--- src/rtl/fpu_issue_arb_if.sv ---
// Handshake bundle between the requesters, the shared-FPU issue arbiter and the FPU itself.
// master = arbiter side, slave = requesters/FPU side.
interface fpu_issue_arb_if #(
    parameter int unsigned NREQ  = 4,
    parameter int unsigned REQ_W = 128,
    parameter int unsigned ID_W  = 2
);
    logic [NREQ-1:0]       req_valid;
    logic [NREQ-1:0]       req_ready;
    logic [NREQ*REQ_W-1:0] req_data;
    logic                  fpu_valid_i;
    logic [REQ_W-1:0]      fpu_data;
    logic [ID_W-1:0]       fpu_user_i;
    logic                  fpu_ready_o;
    logic                  fpu_valid_o;
    logic [ID_W-1:0]       fpu_user_o;
    logic                  fpu_stall_i;
    logic [NREQ-1:0]       rsp_valid;
    logic [NREQ-1:0]       rsp_ready;
    logic                  tag_err;

    modport master (
        input  req_valid, req_data, fpu_ready_o, fpu_valid_o, fpu_user_o, rsp_ready,
        output req_ready, fpu_valid_i, fpu_data, fpu_user_i, fpu_stall_i, rsp_valid, tag_err
    );

    modport slave (
        output req_valid, req_data, fpu_ready_o, fpu_valid_o, fpu_user_o, rsp_ready,
        input  req_ready, fpu_valid_i, fpu_data, fpu_user_i, fpu_stall_i, rsp_valid, tag_err
    );
endinterface

--- src/rtl/fpu_issue_arb.sv ---
// Round-robin issue arbiter sharing one FPU between NREQ requesters, with per-requester credits
// and tag-based result steering. Define FPU_ARB_PRIO_EN to give requester 0 fixed top priority.
module fpu_issue_arb #(
    parameter int unsigned NREQ      = 4,
    parameter int unsigned REQ_W     = 128,
    parameter int unsigned ID_W      = 2,
    parameter int unsigned MAX_OUTST = 3
) (
    input  logic            clk,
    input  logic            rst,
    fpu_issue_arb_if.master bus
);
    localparam int unsigned PTR_W = (NREQ > 1) ? $clog2(NREQ) : 1;
    localparam int unsigned CNT_W = $clog2(MAX_OUTST + 1);
    localparam logic [CNT_W-1:0] CNT_MAX = CNT_W'(MAX_OUTST);

    logic [PTR_W-1:0] ptr_q, ptr_d;
    logic [CNT_W-1:0] cnt_q [NREQ];
    logic [CNT_W-1:0] cnt_d [NREQ];
    logic             valid_q, valid_d;
    logic [REQ_W-1:0] data_q, data_d;
    logic [ID_W-1:0]  user_q, user_d;
    logic             tag_err_q, tag_err_d;

    logic [NREQ-1:0]  eligible;
    logic             found;
    logic [PTR_W-1:0] idx;
    logic [PTR_W-1:0] winner;
    logic [REQ_W-1:0] win_data;
    logic             load;
    logic             accept;

    logic             tag_live;
    logic             tag_rdy;
    logic             good;
    logic             rsp_hs;
    logic             bad_tag;

    // Winner search starts at ptr and wraps; credit-exhausted requesters are skipped.
    always_comb begin
        eligible = '0;
        for (int unsigned i = 0; i < NREQ; i++) begin
            eligible[i] = bus.req_valid[i] && (cnt_q[i] < CNT_MAX);
        end
        found  = 1'b0;
        idx    = '0;
        winner = '0;
        for (int unsigned k = 0; k < NREQ; k++) begin
            idx = PTR_W'((32'(ptr_q) + k) % NREQ);
            if (!found && eligible[idx]) begin
                winner = idx;
                found  = 1'b1;
            end
        end
`ifdef FPU_ARB_PRIO_EN
        if (eligible[0]) begin
            winner = '0;
        end
`endif
        win_data = '0;
        for (int unsigned i = 0; i < NREQ; i++) begin
            if (winner == PTR_W'(i)) begin
                win_data = bus.req_data[i*REQ_W +: REQ_W];
            end
        end
    end

    assign load   = ~valid_q | bus.fpu_ready_o;
    assign accept = load & found & ~rst;

    always_comb begin
        bus.req_ready = '0;
        for (int unsigned i = 0; i < NREQ; i++) begin
            if (accept && (winner == PTR_W'(i))) begin
                bus.req_ready[i] = 1'b1;
            end
        end
    end

    // A tag is live only if it names a real requester that still has an op in flight.
    always_comb begin
        tag_live = 1'b0;
        tag_rdy  = 1'b0;
        for (int unsigned i = 0; i < NREQ; i++) begin
            if (32'(bus.fpu_user_o) == i) begin
                tag_live = (cnt_q[i] != '0);
                tag_rdy  = bus.rsp_ready[i];
            end
        end
        good    = bus.fpu_valid_o & tag_live & ~rst;
        rsp_hs  = good & tag_rdy;
        bad_tag = bus.fpu_valid_o & ~tag_live;

        bus.rsp_valid = '0;
        for (int unsigned i = 0; i < NREQ; i++) begin
            bus.rsp_valid[i] = good && (32'(bus.fpu_user_o) == i);
        end
        bus.fpu_stall_i = good & ~tag_rdy;
    end

    always_comb begin
        ptr_d     = ptr_q;
        valid_d   = valid_q;
        data_d    = data_q;
        user_d    = user_q;
        tag_err_d = tag_err_q | bad_tag;
        if (load) begin
            valid_d = accept;
            if (accept) begin
                data_d = win_data;
                user_d = ID_W'(winner);
`ifdef FPU_ARB_PRIO_EN
                if (winner != '0) begin
                    ptr_d = PTR_W'((32'(winner) + 1) % NREQ);
                end
`else
                ptr_d = PTR_W'((32'(winner) + 1) % NREQ);
`endif
            end
        end

        // Simultaneous accept and result for the same requester cancel out.
        for (int unsigned i = 0; i < NREQ; i++) begin
            cnt_d[i] = cnt_q[i];
            if ((accept && (winner == PTR_W'(i))) &&
                !(rsp_hs && (32'(bus.fpu_user_o) == i))) begin
                cnt_d[i] = cnt_q[i] + CNT_W'(1);
            end else if (!(accept && (winner == PTR_W'(i))) &&
                         (rsp_hs && (32'(bus.fpu_user_o) == i))) begin
                cnt_d[i] = cnt_q[i] - CNT_W'(1);
            end
        end
    end

    always_ff @(posedge clk or posedge rst) begin
        if (rst) begin
            ptr_q     <= '0;
            valid_q   <= 1'b0;
            data_q    <= '0;
            user_q    <= '0;
            tag_err_q <= 1'b0;
            for (int unsigned i = 0; i < NREQ; i++) begin
                cnt_q[i] <= '0;
            end
        end else begin
            ptr_q     <= ptr_d;
            valid_q   <= valid_d;
            data_q    <= data_d;
            user_q    <= user_d;
            tag_err_q <= tag_err_d;
            for (int unsigned i = 0; i < NREQ; i++) begin
                cnt_q[i] <= cnt_d[i];
            end
        end
    end

    assign bus.fpu_valid_i = valid_q;
    assign bus.fpu_data    = data_q;
    assign bus.fpu_user_i  = user_q;
    assign bus.tag_err     = tag_err_q;
endmodule

--- src/flat_wrapper.sv ---
// flat-port wrapper written by rule: the top's interface ports become plain ports
module fpu_issue_arb_flat 
#(
    parameter int unsigned NREQ      = 4,
    parameter int unsigned REQ_W     = 128,
    parameter int unsigned ID_W      = 2,
    parameter int unsigned MAX_OUTST = 3
)
  (clk, rst, bus_req_valid, bus_req_data, bus_fpu_ready_o, bus_fpu_valid_o, bus_fpu_user_o, bus_rsp_ready, bus_req_ready, bus_fpu_valid_i, bus_fpu_data, bus_fpu_user_i, bus_fpu_stall_i, bus_rsp_valid, bus_tag_err);
  fpu_issue_arb_if #(.NREQ(NREQ), .REQ_W(REQ_W), .ID_W(ID_W)) bus_i ();
  input  logic clk;
  input  logic rst;
  input wire logic [$bits(bus_i.req_valid)-1:0] bus_req_valid;
  input wire logic [$bits(bus_i.req_data)-1:0] bus_req_data;
  input wire logic [$bits(bus_i.fpu_ready_o)-1:0] bus_fpu_ready_o;
  input wire logic [$bits(bus_i.fpu_valid_o)-1:0] bus_fpu_valid_o;
  input wire logic [$bits(bus_i.fpu_user_o)-1:0] bus_fpu_user_o;
  input wire logic [$bits(bus_i.rsp_ready)-1:0] bus_rsp_ready;
  output wire logic [$bits(bus_i.req_ready)-1:0] bus_req_ready;
  output wire logic [$bits(bus_i.fpu_valid_i)-1:0] bus_fpu_valid_i;
  output wire logic [$bits(bus_i.fpu_data)-1:0] bus_fpu_data;
  output wire logic [$bits(bus_i.fpu_user_i)-1:0] bus_fpu_user_i;
  output wire logic [$bits(bus_i.fpu_stall_i)-1:0] bus_fpu_stall_i;
  output wire logic [$bits(bus_i.rsp_valid)-1:0] bus_rsp_valid;
  output wire logic [$bits(bus_i.tag_err)-1:0] bus_tag_err;
  assign bus_i.req_valid = bus_req_valid;
  assign bus_i.req_data = bus_req_data;
  assign bus_i.fpu_ready_o = bus_fpu_ready_o;
  assign bus_i.fpu_valid_o = bus_fpu_valid_o;
  assign bus_i.fpu_user_o = bus_fpu_user_o;
  assign bus_i.rsp_ready = bus_rsp_ready;
  assign bus_req_ready = bus_i.req_ready;
  assign bus_fpu_valid_i = bus_i.fpu_valid_i;
  assign bus_fpu_data = bus_i.fpu_data;
  assign bus_fpu_user_i = bus_i.fpu_user_i;
  assign bus_fpu_stall_i = bus_i.fpu_stall_i;
  assign bus_rsp_valid = bus_i.rsp_valid;
  assign bus_tag_err = bus_i.tag_err;
  fpu_issue_arb #(.NREQ(NREQ), .REQ_W(REQ_W), .ID_W(ID_W), .MAX_OUTST(MAX_OUTST)) u_core (.clk(clk), .rst(rst), .bus(bus_i));
endmodule
--- config.mk ---
export PLATFORM = asap7
export DESIGN_NAME = fpu_issue_arb_flat
export DESIGN_NICKNAME = d
export VERILOG_FILES = /design/src/rtl/fpu_issue_arb_if.sv /design/src/rtl/fpu_issue_arb.sv /design/src/flat_wrapper.sv
export SDC_FILE = /design/constraint.sdc
export NUM_CORES = 1
export LEC_CHECK = 0
export BUFFER_PORTS_ARGS = -buffer_cell BUFx2_ASAP7_75t_R
export CORE_AREA = 1 1 21.6 21.8
export CORNER = TC
export DETAILED_ROUTE_END_ITERATION = 8
export DIE_AREA = 0 0 22.6 22.8
export PLACE_DENSITY = 0.7
export SYNTH_ARGS = -nofsm -noshare
export SYNTH_HDL_FRONTEND = slang
export SYNTH_SLANG_ARGS = --single-unit
--- constraint.sdc ---
# times in ps, capacitances in fF
create_clock -name clk -period 630 [get_ports clk]
set_input_delay 31.5 -clock clk [delete_from_list [all_inputs] [get_ports clk]]
set_output_delay 31.5 -clock clk [all_outputs]
set_load 2 [all_outputs]
# ---- After elaboration in Yosys (flattened, before gate mapping)
# Index checks and enable logic that the tools add are counted.
dict set report totals {
  output_inout_bits 141
  input_bits 526
  elab_cells 137
  regBits 142
}
dict set report classes {
  n_mux 40
  bitwise 13
  magnitude_cmp 8
  add_sub_neg 12
  n_reduce_logical 49
  n_eq_ne 6
}
# op n
set ops {}
lappend ops {{128-bit two-way mux} 4}
lappend ops {{1-bit logical AND} 27}
lappend ops {{2-bit two-way mux} 12}
lappend ops {{1-bit two-way mux} 20}
lappend ops {{2-bit nonzero test} 8}
lappend ops {{2-bit by 1-bit adder with 2-bit output, second input constant} 6}
lappend ops {{2-bit by 3-bit less-than comparator with 1-bit output, second input constant} 4}
lappend ops {{1-bit zero test} 11}
lappend ops {{1-bit binary-select mux with 2-bit select} 4}
lappend ops {{2-bit == test, second input constant} 4}
lappend ops {{2-bit less-than comparator, second input constant} 4}
lappend ops {{2-bit by 1-bit subtractor with 2-bit output, second input constant} 4}
lappend ops {{1-bit bitwise AND} 7}
lappend ops {{2-bit adder, second input constant} 2}
lappend ops {{2-bit by 1-bit == test with 1-bit output, second input constant} 2}
lappend ops {{2-bit zero test} 2}
lappend ops {{1-bit inverter} 4}
lappend ops {{1-bit OR} 2}
lappend ops {{2-bit AND reduction} 1}

# ---- Logic depth before layout (Yosys ltp)
# Gate-level depths: netlist (run 1).
dict set report depth {
  ltp_word 21
  mapped_depth 9
  ltp_nobuf 7
}

# ---- Worst setup path before layout (run 1)
# No wires, ideal clock.
dict set report synth_path {
  path_type {input to register}
  startpoint {in rst}
  endpoint {reg u_core.cnt_q[4] (netlist name)}
  slack_ps -79.1
  t_arrival_ps 690.2
  t_required_ps 611.0
  path_stages 6
  path_cell_list {INVx1 > OA211x2 > BUFx2 > AND4x1 > XNOR2x2 > XNOR2x2}
}
dict set report synth_via {
  elab_chain_len 7
}
# item line_no
set synth_lines {}
lappend synth_lines {{start, declared} flat_wrapper.sv:12} ;# input logic rst;
lappend synth_lines {{1-bit inverter *} {fpu_issue_arb.sv:69, fpu_issue_arb.sv:90}}
lappend synth_lines {{1-bit bitwise AND} fpu_issue_arb.sv:90} ;# good = bus.fpu_valid_o & tag_live & ~rst;
lappend synth_lines {{1-bit bitwise AND} fpu_issue_arb.sv:91} ;# rsp_hs = good & tag_rdy;
lappend synth_lines {{1-bit logical AND} {fpu_issue_arb.sv:126, fpu_issue_arb.sv:129}}
lappend synth_lines {{1-bit zero test} fpu_issue_arb.sv:126} ;# !(rsp_hs && (32'(bus.fpu_user_o) == i))) begin
lappend synth_lines {{1-bit logical AND} fpu_issue_arb.sv:125} ;# if ((accept && (winner == PTR_W'(i))) &&
lappend synth_lines {{2-bit two-way mux / 2-bit nonzero test (equally long branches)} --}
lappend synth_lines {{end signal, assigned by index} fpu_issue_arb.sv:152} ;# cnt_q[i] <= cnt_d[i];
lappend synth_lines {{end, declared} fpu_issue_arb.sv:18} ;# logic [CNT_W-1:0] cnt_q [NREQ];
# Every way passes the cells marked *; elsewhere a longest branch is shown, timed or not.
# A chain may end at the register's enable or synchronous reset.

# ---- Worst setup path after layout (run 1)
dict set report layout_path {
  startpoint {reg u_core.cnt_q[6] (netlist name)}
  endpoint {reg u_core.data_q[7] (netlist: u_core.bus.fpu_data[7])}
}
dict set report layout_via {
  elab_chain_len 19
}
# item line_no
set layout_lines {}
lappend layout_lines {{2-bit less-than comparator *} fpu_issue_arb.sv:43} ;# eligible[i] = bus.req_valid[i] && (cnt_q[i] < CNT_MAX);
lappend layout_lines {{1-bit logical AND *} fpu_issue_arb.sv:43}
lappend layout_lines {{1-bit binary-select mux with 2-bit select} fpu_issue_arb.sv:50} ;# if (!found && eligible[idx]) begin
lappend layout_lines {{1-bit two-way mux (implied by the code)} fpu_issue_arb.sv:50}
lappend layout_lines {{1-bit two-way mux} fpu_issue_arb.sv:50}
lappend layout_lines {{1-bit zero test} fpu_issue_arb.sv:50}
lappend layout_lines {{1-bit logical AND} fpu_issue_arb.sv:50}
lappend layout_lines {{1-bit two-way mux} fpu_issue_arb.sv:50}
lappend layout_lines {{1-bit zero test} fpu_issue_arb.sv:50}
lappend layout_lines {{1-bit logical AND} fpu_issue_arb.sv:50}
lappend layout_lines {{1-bit two-way mux} fpu_issue_arb.sv:50}
lappend layout_lines {{1-bit zero test} fpu_issue_arb.sv:50}
lappend layout_lines {{1-bit logical AND} fpu_issue_arb.sv:50}
lappend layout_lines {{2-bit two-way mux} fpu_issue_arb.sv:50}
lappend layout_lines {{2-bit zero test} fpu_issue_arb.sv:62} ;# if (winner == PTR_W'(i)) begin
lappend layout_lines {{128-bit two-way mux (4 in series)} fpu_issue_arb.sv:62}
lappend layout_lines {{end signal, assigned} fpu_issue_arb.sv:148} ;# data_q <= data_d;
lappend layout_lines {{end, declared} fpu_issue_arb.sv:21} ;# logic [REQ_W-1:0] data_q, data_d;
# Every way passes the cells marked *; elsewhere a longest branch is shown, timed or not. The select of a mux whose other input is x is not followed.

==> results.md, run 1 <==
* Final ANT Viol Nets at 0
* Nets at approximately 2800
* Origin of the critical flop-to-flop path: u_core.cnt_q[6]$_DFFE_PP0P_
* Final Setup Violations at 0
* Dpl cell area at between 200 and 250 um^2
* Skew final at between 5 and 6 ps
* # rows at 76
* Iteration-0 DRC Markers at slightly below 600
* Ports at about 670
* Synth top area share at 35.7%
* Cell taking the most area after synthesis: DFFASRHQNx1
* Via Count at 17400
* Leak at approximately 180 nW
* IO buf count at 666
* Cts hold-fix bufs at 375
* Path depth of the worst reg2reg path at 8
* Final design utilization at between 50 and 60%
* Slew headroom at -2.51%
* Cell at the slowest stage of the critical path: OA21x2
* Hold Path Class: in2async
* CTS Root Buffer Type: BUFx4
* Remaining DRCs at 0
* Synthesis-to-finish area growth at 57.1%
* Clk Latency, worst-skew pair at around 85 ps
* PwrDens at 10400 nW/um^2
* Clock Sink Count at 142
* Filler Cell Count at 2096
* Failing checks: max-slew violations
* Place WS at 139 ps
* Fmax achieved at 1.88 GHz
* DP HPWL at between 4 and 5 mm
* Final hold vios at 0
* Post-layout min period at around 530 ps
* Register area share after synthesis at roughly 36%
* Worst Path Required at approximately 700 ps
* Count leader, synth: DFFASRHQNx1
* Top cells by count, synth: DFFASRHQNx1 (142), INVx1 (141), AND3x1 (140)
* Max_cap viols at 0
* # Post-CTS Setup Buffers at 0
* Startpoint Class: flop
* Minimum hold slack at 5.02 ps
* Critical path endpoint category: flop
* H-tree Lvls at 4
* CORE AREA at between 400 and 500 um^2
* Max clock buf depth at 2
* Synthesis-stage register bit count at roughly 140
* Main synth FF type: DFFASRHQNx1
* N_diodes at 0
* Cts repair resizes at 0
* Post-Syn Area at between 150 and 200 um^2
* Multi-input logic area at around 81 um^2
* Fin crit share at around 84%
* GPL Wtd Cong at approximately 0.58
* Pin count of the biggest net entering global routing at ~130
* First-pass GRT wire length at approximately 9.2 mm
* R2r endpoint: u_core.bus.fpu_data[7]$_DFFE_PP0P_
* Vias in the first global route at 16400
* Peak VDD IR at a little over 7 mV
* CP max stage delay at about 100 ps
* CTS Buf Count at 17
* Syn Area/Cell at approximately 0.13 um^2
* Die ar. at roughly 500 um^2
* Slew @ Worst Pin at between 300 and 400 ps
* RSZ-0062 raised after global routing: no
* Status: finished with violations
* Reg2reg setup slack at a little under 100 ps
* Register Area at 53.8 um^2
* Sum Neg Setup Slack at 0 ps
* Syn Inst Count at between 1000 and 1500
* Crit path arrival time at between 500 and 600 ps
* Ys async rst share at 100%
* DR WL/cell at between 2 and 3 um
* Synth top area cells: DFFASRHQNx1 (36%), AO221x1 (12%), OA21x2 (8.3%), AND3x1 (8.1%), AO22x1 (6.2%)
* Vias/cell at just over 7
* CP Launch Point: u_core.cnt_q[6]$_DFFE_PP0P_
* Critical path class: reg2reg
* Post-Route WL at a little over 6 mm
* Post-synth cell types at 29
* Setup slack after layout at approximately 99 ps
* GR Overflow Total at 0
* Clk slew on worst S/H paths at 16 ps
* Die width at ~23 um
* Final non-filler cell total at about 2400
* CTS tree: done
* Final total power at around 2.5 mW
* Fraction of layout cells with a size suffix above 1 at approximately three fifths
* DP Cell Count at 1987
* Finished Cell Area at around 240 um^2
* Initial core utilization at between 30% and 40%
* Max FO, Critical Path at 72
* GR Util All Layers at between 10% and 20%
* Chip height at roughly 23 um
* Ys Warns at 1
* Worst Setup EP: u_core.bus.fpu_data[7]$_DFFE_PP0P_
* Cell Chain, Critical Path: OA21x2, AO21x1, AO221x2, OA21x2, AO22x1, BUFx2, AO221x1, BUFx2
* Slew Limit Fails at 20
* Drt first pass iters at 5
==> worst max-delay path, delay by kind of cell (launching register included) <==
family | cells | cell delay [ps]
AO/OA/AOI/OAI | 6 | 321
buffers and inverters | 2 | 39
flip-flops | 1 | 76
==> cells in the final DEF (no fill, tap or decap), types with 16 or more instances in the layout <==
master / Yosys / layout
BUFx2: 96 / 1070
DFFASRHQNx1: 142 / 142
TIEHIx1: 1 / 142
INVx1: 141 / 140
AND3x1: 140 / 140
AO221x1: 129 / 128
OA21x2: 123 / 123
AO21x1: 79 / 79
AND2x2: 77 / 77
AO22x1: 71 / 71
OA22x2: 57 / 57
BUFx10: 0 / 16
==> how the worst min path moves through the flow <==
stage	from	endpoint	slack [ps]	cells past startpoint
4_1_cts	bus_req_data[397]	u_core.bus.fpu_data[13]$_DFFE_PP0P_	0.06	4
3_5_place_dp	bus_fpu_valid_o	u_core.bus.tag_err$_DFF_PP0_	60	2
3_3_place_gp	bus_fpu_valid_o	u_core.bus.tag_err$_DFF_PP0_	59	2
5_1_grt	bus_req_data[30]	u_core.bus.fpu_data[30]$_DFFE_PP0P_	-0.2	4
6_report	rst	u_core.bus.fpu_data[105]$_DFFE_PP0P_	5	4
2_1_floorplan	bus_fpu_valid_o	u_core.bus.tag_err$_DFF_PP0_	39	1
==> metal layers <==
metal	track usage (%)	up-vias	wire, um
M2	29.1	8900	1870
M6	0	2	0
M5	5.68	4	375
M3	26.9	1884	2820
M1	-	6289	-
M4	7.92	350	1150
M7	0.119	-	6
==> where the power goes <==
group	internal (mW)	total (mW)	switching [mW]
Combinational	0.889	1.68	0.795
Clock	0.167	0.273	0.106
Sequential	0.457	0.505	0.0483
Total	1.51	2.46	0.950
==> kinds of logic after synthesis <==
logic type / Yosys count / synth area share [%]
AO/OA/AOI/OAI: 482 / 39.0
AND/OR/NAND/NOR: 239 / 13.9
flip-flops: 142 / 35.7
XOR/XNOR: 8 / 0.861
buffers and inverters: 260 / 10.4
other: 1 / 0.0290
==> cell type report <==
cell class / instances / share of cell area, %
timing repair buffer: 1084 / 33.6
clock buffer: 28 / 2.19
multi-input combinational: 729 / 34.3
clock inverter: 3 / 0.0986
tap: 152 / 1.87
sequential: 142 / 22.7
tie: 142 / 2.62
inverter: 141 / 2.62
==> state kept, by name (all words and copies together), names as in the netlist <==
register,cells
u_core.ptr_q,2
u_core.bus.tag_err,1
u_core.cnt_q,8
u_core.bus.fpu_user_i,2
u_core.bus.fpu_valid_i,1
u_core.bus.fpu_data,128
Note: power is estimated with default switching activity, not from simulation.
==> run 2: changes to the inputs <==
Clock period 630 ps to 455 ps, I/O delays scaled along.
==> run 2 against run 1 <==
Fmax up 13%. Sequential power up 38%. Sequential cell count unchanged. The run ends with negative setup slack unresolved. Hold slack better by 1.8 ps. Total power up 46%. Wire length up 11%. Count of clock-buffer cells in the layout down 4. Final area up 9.1%. Via count up 10%. Clock power up 35%. Critical path depth up 1. Utilization up 5.1 points.
==> results.md, run 2 (synthesis gave the netlist of run 1 again) <==
* GR Util All Layers at 14.2% (+0.054 points)
* Finished Cell Area at 258 um^2 (+9.1%)
* Die ar. at 515 um^2 (unchanged)
* Nets at 3068 (+10%)
* N_diodes at 0 (unchanged)
* Drt first pass iters at 5 (unchanged)
* CORE AREA at 422 um^2 (unchanged)
* Multi-input logic area at 81.1 um^2 (about the same)
* Int Pwr at 2.21 mW (+46%)
* Max reg flops at 128 (unchanged)
* Most used routing layer: M2
* DP Cell Count at 1995 (+0.40%)
* Final hold vios at 0 (unchanged)
* Vias in the first global route at 16700 (+2.0%)
* Commonest non-fill, non-tap cell in the layout: BUFx2
* Hold Path Class: in2reg
* Startpoint Class: flop
* Chip height at 22.8 um (unchanged)
* Sum Neg Setup Slack at -504 ps (-504 ps)
* Max clock buf depth at 2 (unchanged)
* Reg power frac at 19.4% (-1.1 points)
* Clock Sink Count at 142 (unchanged)
* Slew Limit Fails at 0 (-100%)
* Fin crit share at 104% (+19 points)
* Clk Latency, worst-skew pair at 87 ps (+2 ps)
* Critical path class: reg2reg
* Final non-filler cell total at 2707 (+12%)
* Iteration-0 DRC Markers at 712 (+22%)
* DP HPWL at 4.43 mm (+1.4%)
* Minimum hold slack at 6.83 ps (+1.81 ps)
* M4 GRT Util at 8.75% (+0.83 points)
* Skew final at 4.29 ps (-0.719 ps)
* H-tree Lvls at 4 (unchanged)
* Max_cap viols at 0 (unchanged)
* Most frequent cells in the layout: BUFx2 (1335), DFFASRHQNx1 (142), TIEHIx1 (142)
* Die width at 22.6 um (unchanged)
* Failing checks: negative setup slack
* PwrDens at 14000 nW/um^2 (+34%)
* Remaining DRCs at 0 (unchanged)
* Filler Cell Count at 1902 (-9.3%)
* CTS tree: done
* Via Count at 19300 (+10%)
* # rows at 76 (unchanged)
* Post-Route WL at 6.89 mm (+11%)
* Status: finished with violations
* Grt M3 use at 27.1% (+0.17 points)
* Peak VDD IR at 8.00 mV (+14%)
* Final Setup Violations at 45 (+45)
* Fraction of layout cells with a size suffix above 1 at 65.7% (+4.4 points)
* Slew @ Worst Pin at 304 ps (-23.8 ps)
* GPL Wtd Cong at 0.599 (+2.9%)
* M2 GRT Util at 28.4% (-0.63 points)
* Setup slack after layout at -16.2 ps (-115 ps)
* Post-layout min period at 471 ps (-60.0 ps)
* Fmax achieved at 2.12 GHz (+13%)
* Max FO, Critical Path at 91 (+26%)
* DR WL/cell at 2.54 um (-0.95%)
* Clk slew on worst S/H paths at 15 ps (about the same)
* GR Overflow Total at 0 (unchanged)
* CTS Root Buffer Type: BUFx4
* IO buf count at 666 (unchanged)
* Leak at 198 nW (+12%)
* Comb pwr share at 70.4% (+2.0 points)
* Clock power frac at 10.2% (-0.9 points)
* Vias/cell at 7.11 (-1.2%)
* Synthesis-to-finish area growth at 71.4%
* Slew headroom at 4.94% (+7.4 points)
* Crit path arrival time at 551 ps (-46 ps)
* Dpl cell area at 203 um^2 (+0.58%)
* Final design utilization at 61.1% (+5.1 points)
* First-pass GRT wire length at 9.24 mm (+0.46%)
* Register Area at 53.8 um^2 (unchanged)
* Switching pwr at 1.40 mW (+47%)
* Final ANT Viol Nets at 0 (unchanged)
* Switching Share at 38.8% (+0.19 points)
* Pin count of the biggest net entering global routing at 92 (-30%)
* Initial core utilization at 35.7% (unchanged)
* Worst Path Required at 535 ps (-161 ps)
* CTS Buf Count at 17 (unchanged)
* Ports at 667 (unchanged)
* Critical path endpoint category: flop
[run 2: cell count changes in the layout (fill, tap and decap cells not counted), sizes merged]
cell / previous run / this run
BUF: 1112 / 1393
INV: 144 / 149
[run 2: power groups by stage]
stage                     registers (mW)  clock network (mW)  logic (mW)
after global routing               0.707               0.384        2.62
after global placement             0.705                   0        1.92
after floorplan                    0.700                   0        1.55
after CTS                          0.699               0.369        2.28
final                              0.699               0.368        2.54
after detailed placement           0.707                   0        1.93
[run 2: final timing paths]
| check | from | slack (ps) | to | cells after the start |
|---|---|---|---|---|
| min reg2reg | u_core.cnt_q[3]$_DFFE_PP0P_ | 65 | u_core.cnt_q[3]$_DFFE_PP0P_ | 1 |
| min | bus_req_data[314] | 7 | u_core.bus.fpu_data[58]$_DFFE_PP0P_ | 4 |
| max reg2reg | u_core.cnt_q[6]$_DFFE_PP0P_ | -16 | u_core.bus.fpu_data[53]$_DFFE_PP0P_ | 9 |
| min in group asynchronous | rst | 15 | u_core.bus.fpu_valid_i$_DFFE_PP0P_ | 6 |
| max | u_core.cnt_q[6]$_DFFE_PP0P_ | -16 | u_core.bus.fpu_data[53]$_DFFE_PP0P_ | 9 |
| max in group asynchronous | rst | 337 | u_core.bus.fpu_data[7]$_DFFE_PP0P_ | 6 |
[run 2: critical path: stages (launching register included)]
cell	delay, ps
DFFASRHQNx1	75
OA21x2	39
AO21x1	28
AO221x2	42
OA21x2	28
BUFx10	27
AO221x1	63
BUFx2	23
OA22x2	25
BUFx2	20
[run 2: area by class of cell]
type                            instances  area share [%]
Timing Repair Buffer                 1369            39.2
Multi-Input combinational cell        729            31.4
Sequential cell                       142            20.9
Inverter                              141            2.41
Tie cell                              142            2.41
Clock buffer                           24            1.77
Tap cell                              152            1.72
Clock inverter                          8           0.237
[run 2: what timing repair did]
item / 4_1_cts / 5_1_grt
endpoints found under the setup margin: 2 / 22
hold buffers: 406 / 262
hold endpoints to repair: 163 / 102
pin swaps: 0 / 4
gates resized for setup: 4 / 3
setup buffers: 0 / 12
[run 2: layer usage]
metal / part of all wire, % / up-vias / routed length, um
M7: 0 / - / 0
M2: 28 / 9655 / 1910
M3: 47 / 2342 / 3210
M5: 6.0 / 0 / 413
M1: - / 6860 / -
M4: 20 / 398 / 1360
M6: 0 / 0 / 0
[run 2: stage by stage]
stage,setup slack (ps),power (mW)
final,-16.2,3.60
after global routing,-3.69,3.71
after CTS,-1.07,3.35
after detailed placement,80.4,2.64
after global placement,86.6,2.62
after floorplan,76.9,2.25
==> run 3: changes to the inputs <==
Settings changed: SETUP_SLACK_MARGIN set to 10.0.
==> run 3 against run 2 <==
The run now ends clean. Non-clock buffer count is 8 lower. Utilization fell by 0.15 points. Fmax up 7.1%. Hold slack improved by 0.12 ps. Clock power about the same. Via count increased by 0.11%. Sequential cell count unchanged. Register-to-register slack better by 31 ps. Count of clock-buffer cells in the layout unchanged. Final cell count decreased by 0.30%. Sequential power about the same. Wire length decreased by 1.4%.
==> results.md, run 3 (synthesis gave the netlist of run 1 again) <==
* Max_cap viols at 0 (unchanged)
* Critical path endpoint category: flop
* Worst min-delay path endpoint: u_core.bus.fpu_data[58]$_DFFE_PP0P_
* Sum Neg Setup Slack at 0 ps (+504 ps)
* IO buf count at 666 (unchanged)
* CTS tree: done
* Max FO, Critical Path at 91 (unchanged)
* Clock power frac at 10.1% (about the same)
* Multi-input logic area at 81.1 um^2 (about the same)
* Slew headroom at 19.3% (+14 points)
* Fin crit share at 96.7% (-6.8 points)
* DP HPWL at 4.43 mm (unchanged)
* Final hold vios at 0 (unchanged)
* Reg2reg setup slack at 15 ps (+31 ps)
* Crit path arrival time at 509 ps (-42 ps)
* Register Area at 53.8 um^2 (unchanged)
* GR Util All Layers at 14.2% (+0.098 points)
* Fmax achieved at 2.27 GHz (+7.1%)
* Reg power frac at 19.2% (-0.2 points)
* Remaining DRCs at 0 (unchanged)
* Iteration-0 DRC Markers at 822 (+15%)
* Clock Sink Count at 142 (unchanged)
* Cell family with most CP delay: compound AO/OA/AOI/OAI gates
* Hold Path Class: in2reg
* Final ANT Viol Nets at 0 (unchanged)
* Routed wl M3 at 3.13 mm (-2.5%)
* # rows at 76 (unchanged)
* Chip height at 22.8 um (unchanged)
* Slew Limit Fails at 0 (unchanged)
* First-pass GRT wire length at 9.29 mm (+0.58%)
* N_diodes at 0 (unchanged)
* RSZ-0062 raised after global routing: no
* Origin of the critical flop-to-flop path: u_core.cnt_q[4]$_DFFE_PP0P_
* Skew final at 4.25 ps (-0.0410 ps)
* Commonest non-fill, non-tap cell in the layout: BUFx2
* Die width at 22.6 um (unchanged)
* Worst Path Required at 524 ps (-11 ps)
* Post-Route WL at 6.79 mm (-1.4%)
* Drt first pass iters at 4 (-1)
* PwrDens at 14100 nW/um^2 (+1.0%)
* CP max stage delay at 80 ps (+5 ps)
* Leak at 197 nW (-0.21%)
* Ports at 667 (unchanged)
* Int Pwr at 2.23 mW (+0.99%)
* Max reg flops at 128 (unchanged)
* Cell Chain, Critical Path: OAI21x1, AO21x1, AO221x2, OA21x2, BUFx6f, AO22x1, BUFx2, AO221x1, BUFx2
* Initial core utilization at 35.7% (unchanged)
* Die ar. at 515 um^2 (unchanged)
* CTS Buf Count at 17 (unchanged)
* Post-layout min period at 440 ps (-31.1 ps)
* R2r endpoint: u_core.bus.fpu_data[15]$_DFFE_PP0P_
* WP depth at 9 (unchanged)
* M4 WL at 1.35 mm (-0.73%)
* Setup slack after layout at 14.9 ps (+31.1 ps)
* Final Setup Violations at 0 (-100%)
* Nets at 3060 (-0.26%)
* Critical path class: reg2reg
* Startpoint Class: flop
* Wl on M2 at 1.88 mm (-1.4%)
* Slew @ Worst Pin at 258 ps (-45.9 ps)
* CTS Root Buffer Type: BUFx4
* Place WS at 80.4 ps (unchanged)
* H-tree Lvls at 4 (unchanged)
* Switching Share at 38.6% (-0.14 points)
* Clk slew on worst S/H paths at 15 ps (about the same)
* WHS Path Cells at 4 (unchanged)
* Most frequent cells in the layout: BUFx2 (1329), DFFASRHQNx1 (142), TIEHIx1 (142)
* GR Overflow Total at 0 (unchanged)
* Synthesis-to-finish area growth at 70.9%
* DR WL/cell at 2.52 um (-1.1%)
* Cell at the slowest stage of the critical path: DFFASRHQNx1
* Filler Cell Count at 1911 (+0.47%)
* Via Count at 19300 (+0.11%)
* Clk Latency, worst-skew pair at 87 ps (about the same)
* Path depth of the worst reg2reg path at 9 (unchanged)
* Vias in the first global route at 16800 (+0.48%)
* Crit path top cell by count: BUFx2
* Vias/cell at 7.14 (+0.41%)
* Status: complete, no violations
* Comb pwr share at 70.7% (+0.3 points)
* Switching pwr at 1.40 mW (+0.41%)
* Hold Crit Start: bus_req_data[314]
* Peak VDD IR at 7.67 mV (-4.1%)
* Pin count of the biggest net entering global routing at 92 (unchanged)
* GPL Wtd Cong at 0.599 (unchanged)
* Max clock buf depth at 2 (unchanged)
* Critical path buffer and inverter count at 3 (unchanged)
* Fraction of layout cells with a size suffix above 1 at 65.5% (-0.15 points)
* CORE AREA at 422 um^2 (unchanged)
run 3: cell count changes in the layout (fill, tap and decap cells not counted), sizes merged:
cell and delta:
BUF -8
run 3: how the worst max path moves through the flow:
stage	endpoint	slack (ps)	start
after floorplan	u_core.cnt_q[4]$_DFFE_PP0P_	77	rst
after global placement	u_core.bus.fpu_data[50]$_DFFE_PP0P_	87	u_core.cnt_q[4]$_DFFE_PP0P_
after detailed placement	u_core.bus.fpu_data[58]$_DFFE_PP0P_	80	u_core.cnt_q[2]$_DFFE_PP0P_
after CTS	bus_req_ready[3]	12	u_core.cnt_q[7]$_DFFE_PP0P_
after global routing	bus_req_ready[2]	11	u_core.cnt_q[4]$_DFFE_PP0P_
final	u_core.bus.fpu_data[15]$_DFFE_PP0P_	15	u_core.cnt_q[4]$_DFFE_PP0P_
run 3: layout make-up:
class,count,share of cell area [%]
tie,142,2.41
timing repair buffer,1361,39.0
tap,152,1.72
clock buffer,24,1.78
clock inverter,8,0.238
multi-input combinational,729,31.5
sequential,142,20.9
inverter,141,2.41
run 3: metrics by stage:
stage	utilization (%)	hold WS [ps]	std cells	power, mW	cell area (um^2)
floorplan	-	30.7	1273	2.25	157
CTS	56.5	-22.6	2441	3.36	239
detailed placement	48.1	39.4	1995	2.64	203
global placement	48.1	39.5	1995	2.62	203
finish	61.0	6.95	2699	3.63	257
global route	61.0	2.02	2699	3.74	257
run 3: repair_timing:
| item | CTS | global route |
|---|---|---|
| hold endpoints to repair | 163 | 102 |
| resized for setup | 5 | 0 |
| setup buffers | 3 | 6 |
| pin swaps | 0 | 1 |
| endpoints found under the setup margin | 3 | 2 |
| hold buffers | 410 | 252 |
| cloned | 1 | 0 |
run 3: worst reg2reg max path: stages, from the launching register on:
cell and delay (ps):
DFFASRHQNx1 80, OAI21x1 29, AO21x1 26, AO221x2 40, OA21x2 27, BUFx6f 37, AO22x1 114, BUFx2 22
AO221x1 27, BUFx2 21
run 3: power by group through the flow:
stage	clock, mW	combinational, mW	sequential [mW]
after floorplan	0	1.55	0.700
after global placement	0	1.92	0.705
after detailed placement	0	1.93	0.707
after CTS	0.369	2.30	0.695
after global routing	0.384	2.65	0.705
final	0.368	2.57	0.697
run 3: per-layer routing:
layer  GRT usage, %  part of all wire [%]  vias up
M7                0                     0        -
M6                0                 0.044        0
M5             5.81                   6.3        2
M4             8.79                    20      397
M3             27.4                    46     2389
M2             28.4                    28     9644
M1                -                     -     6845
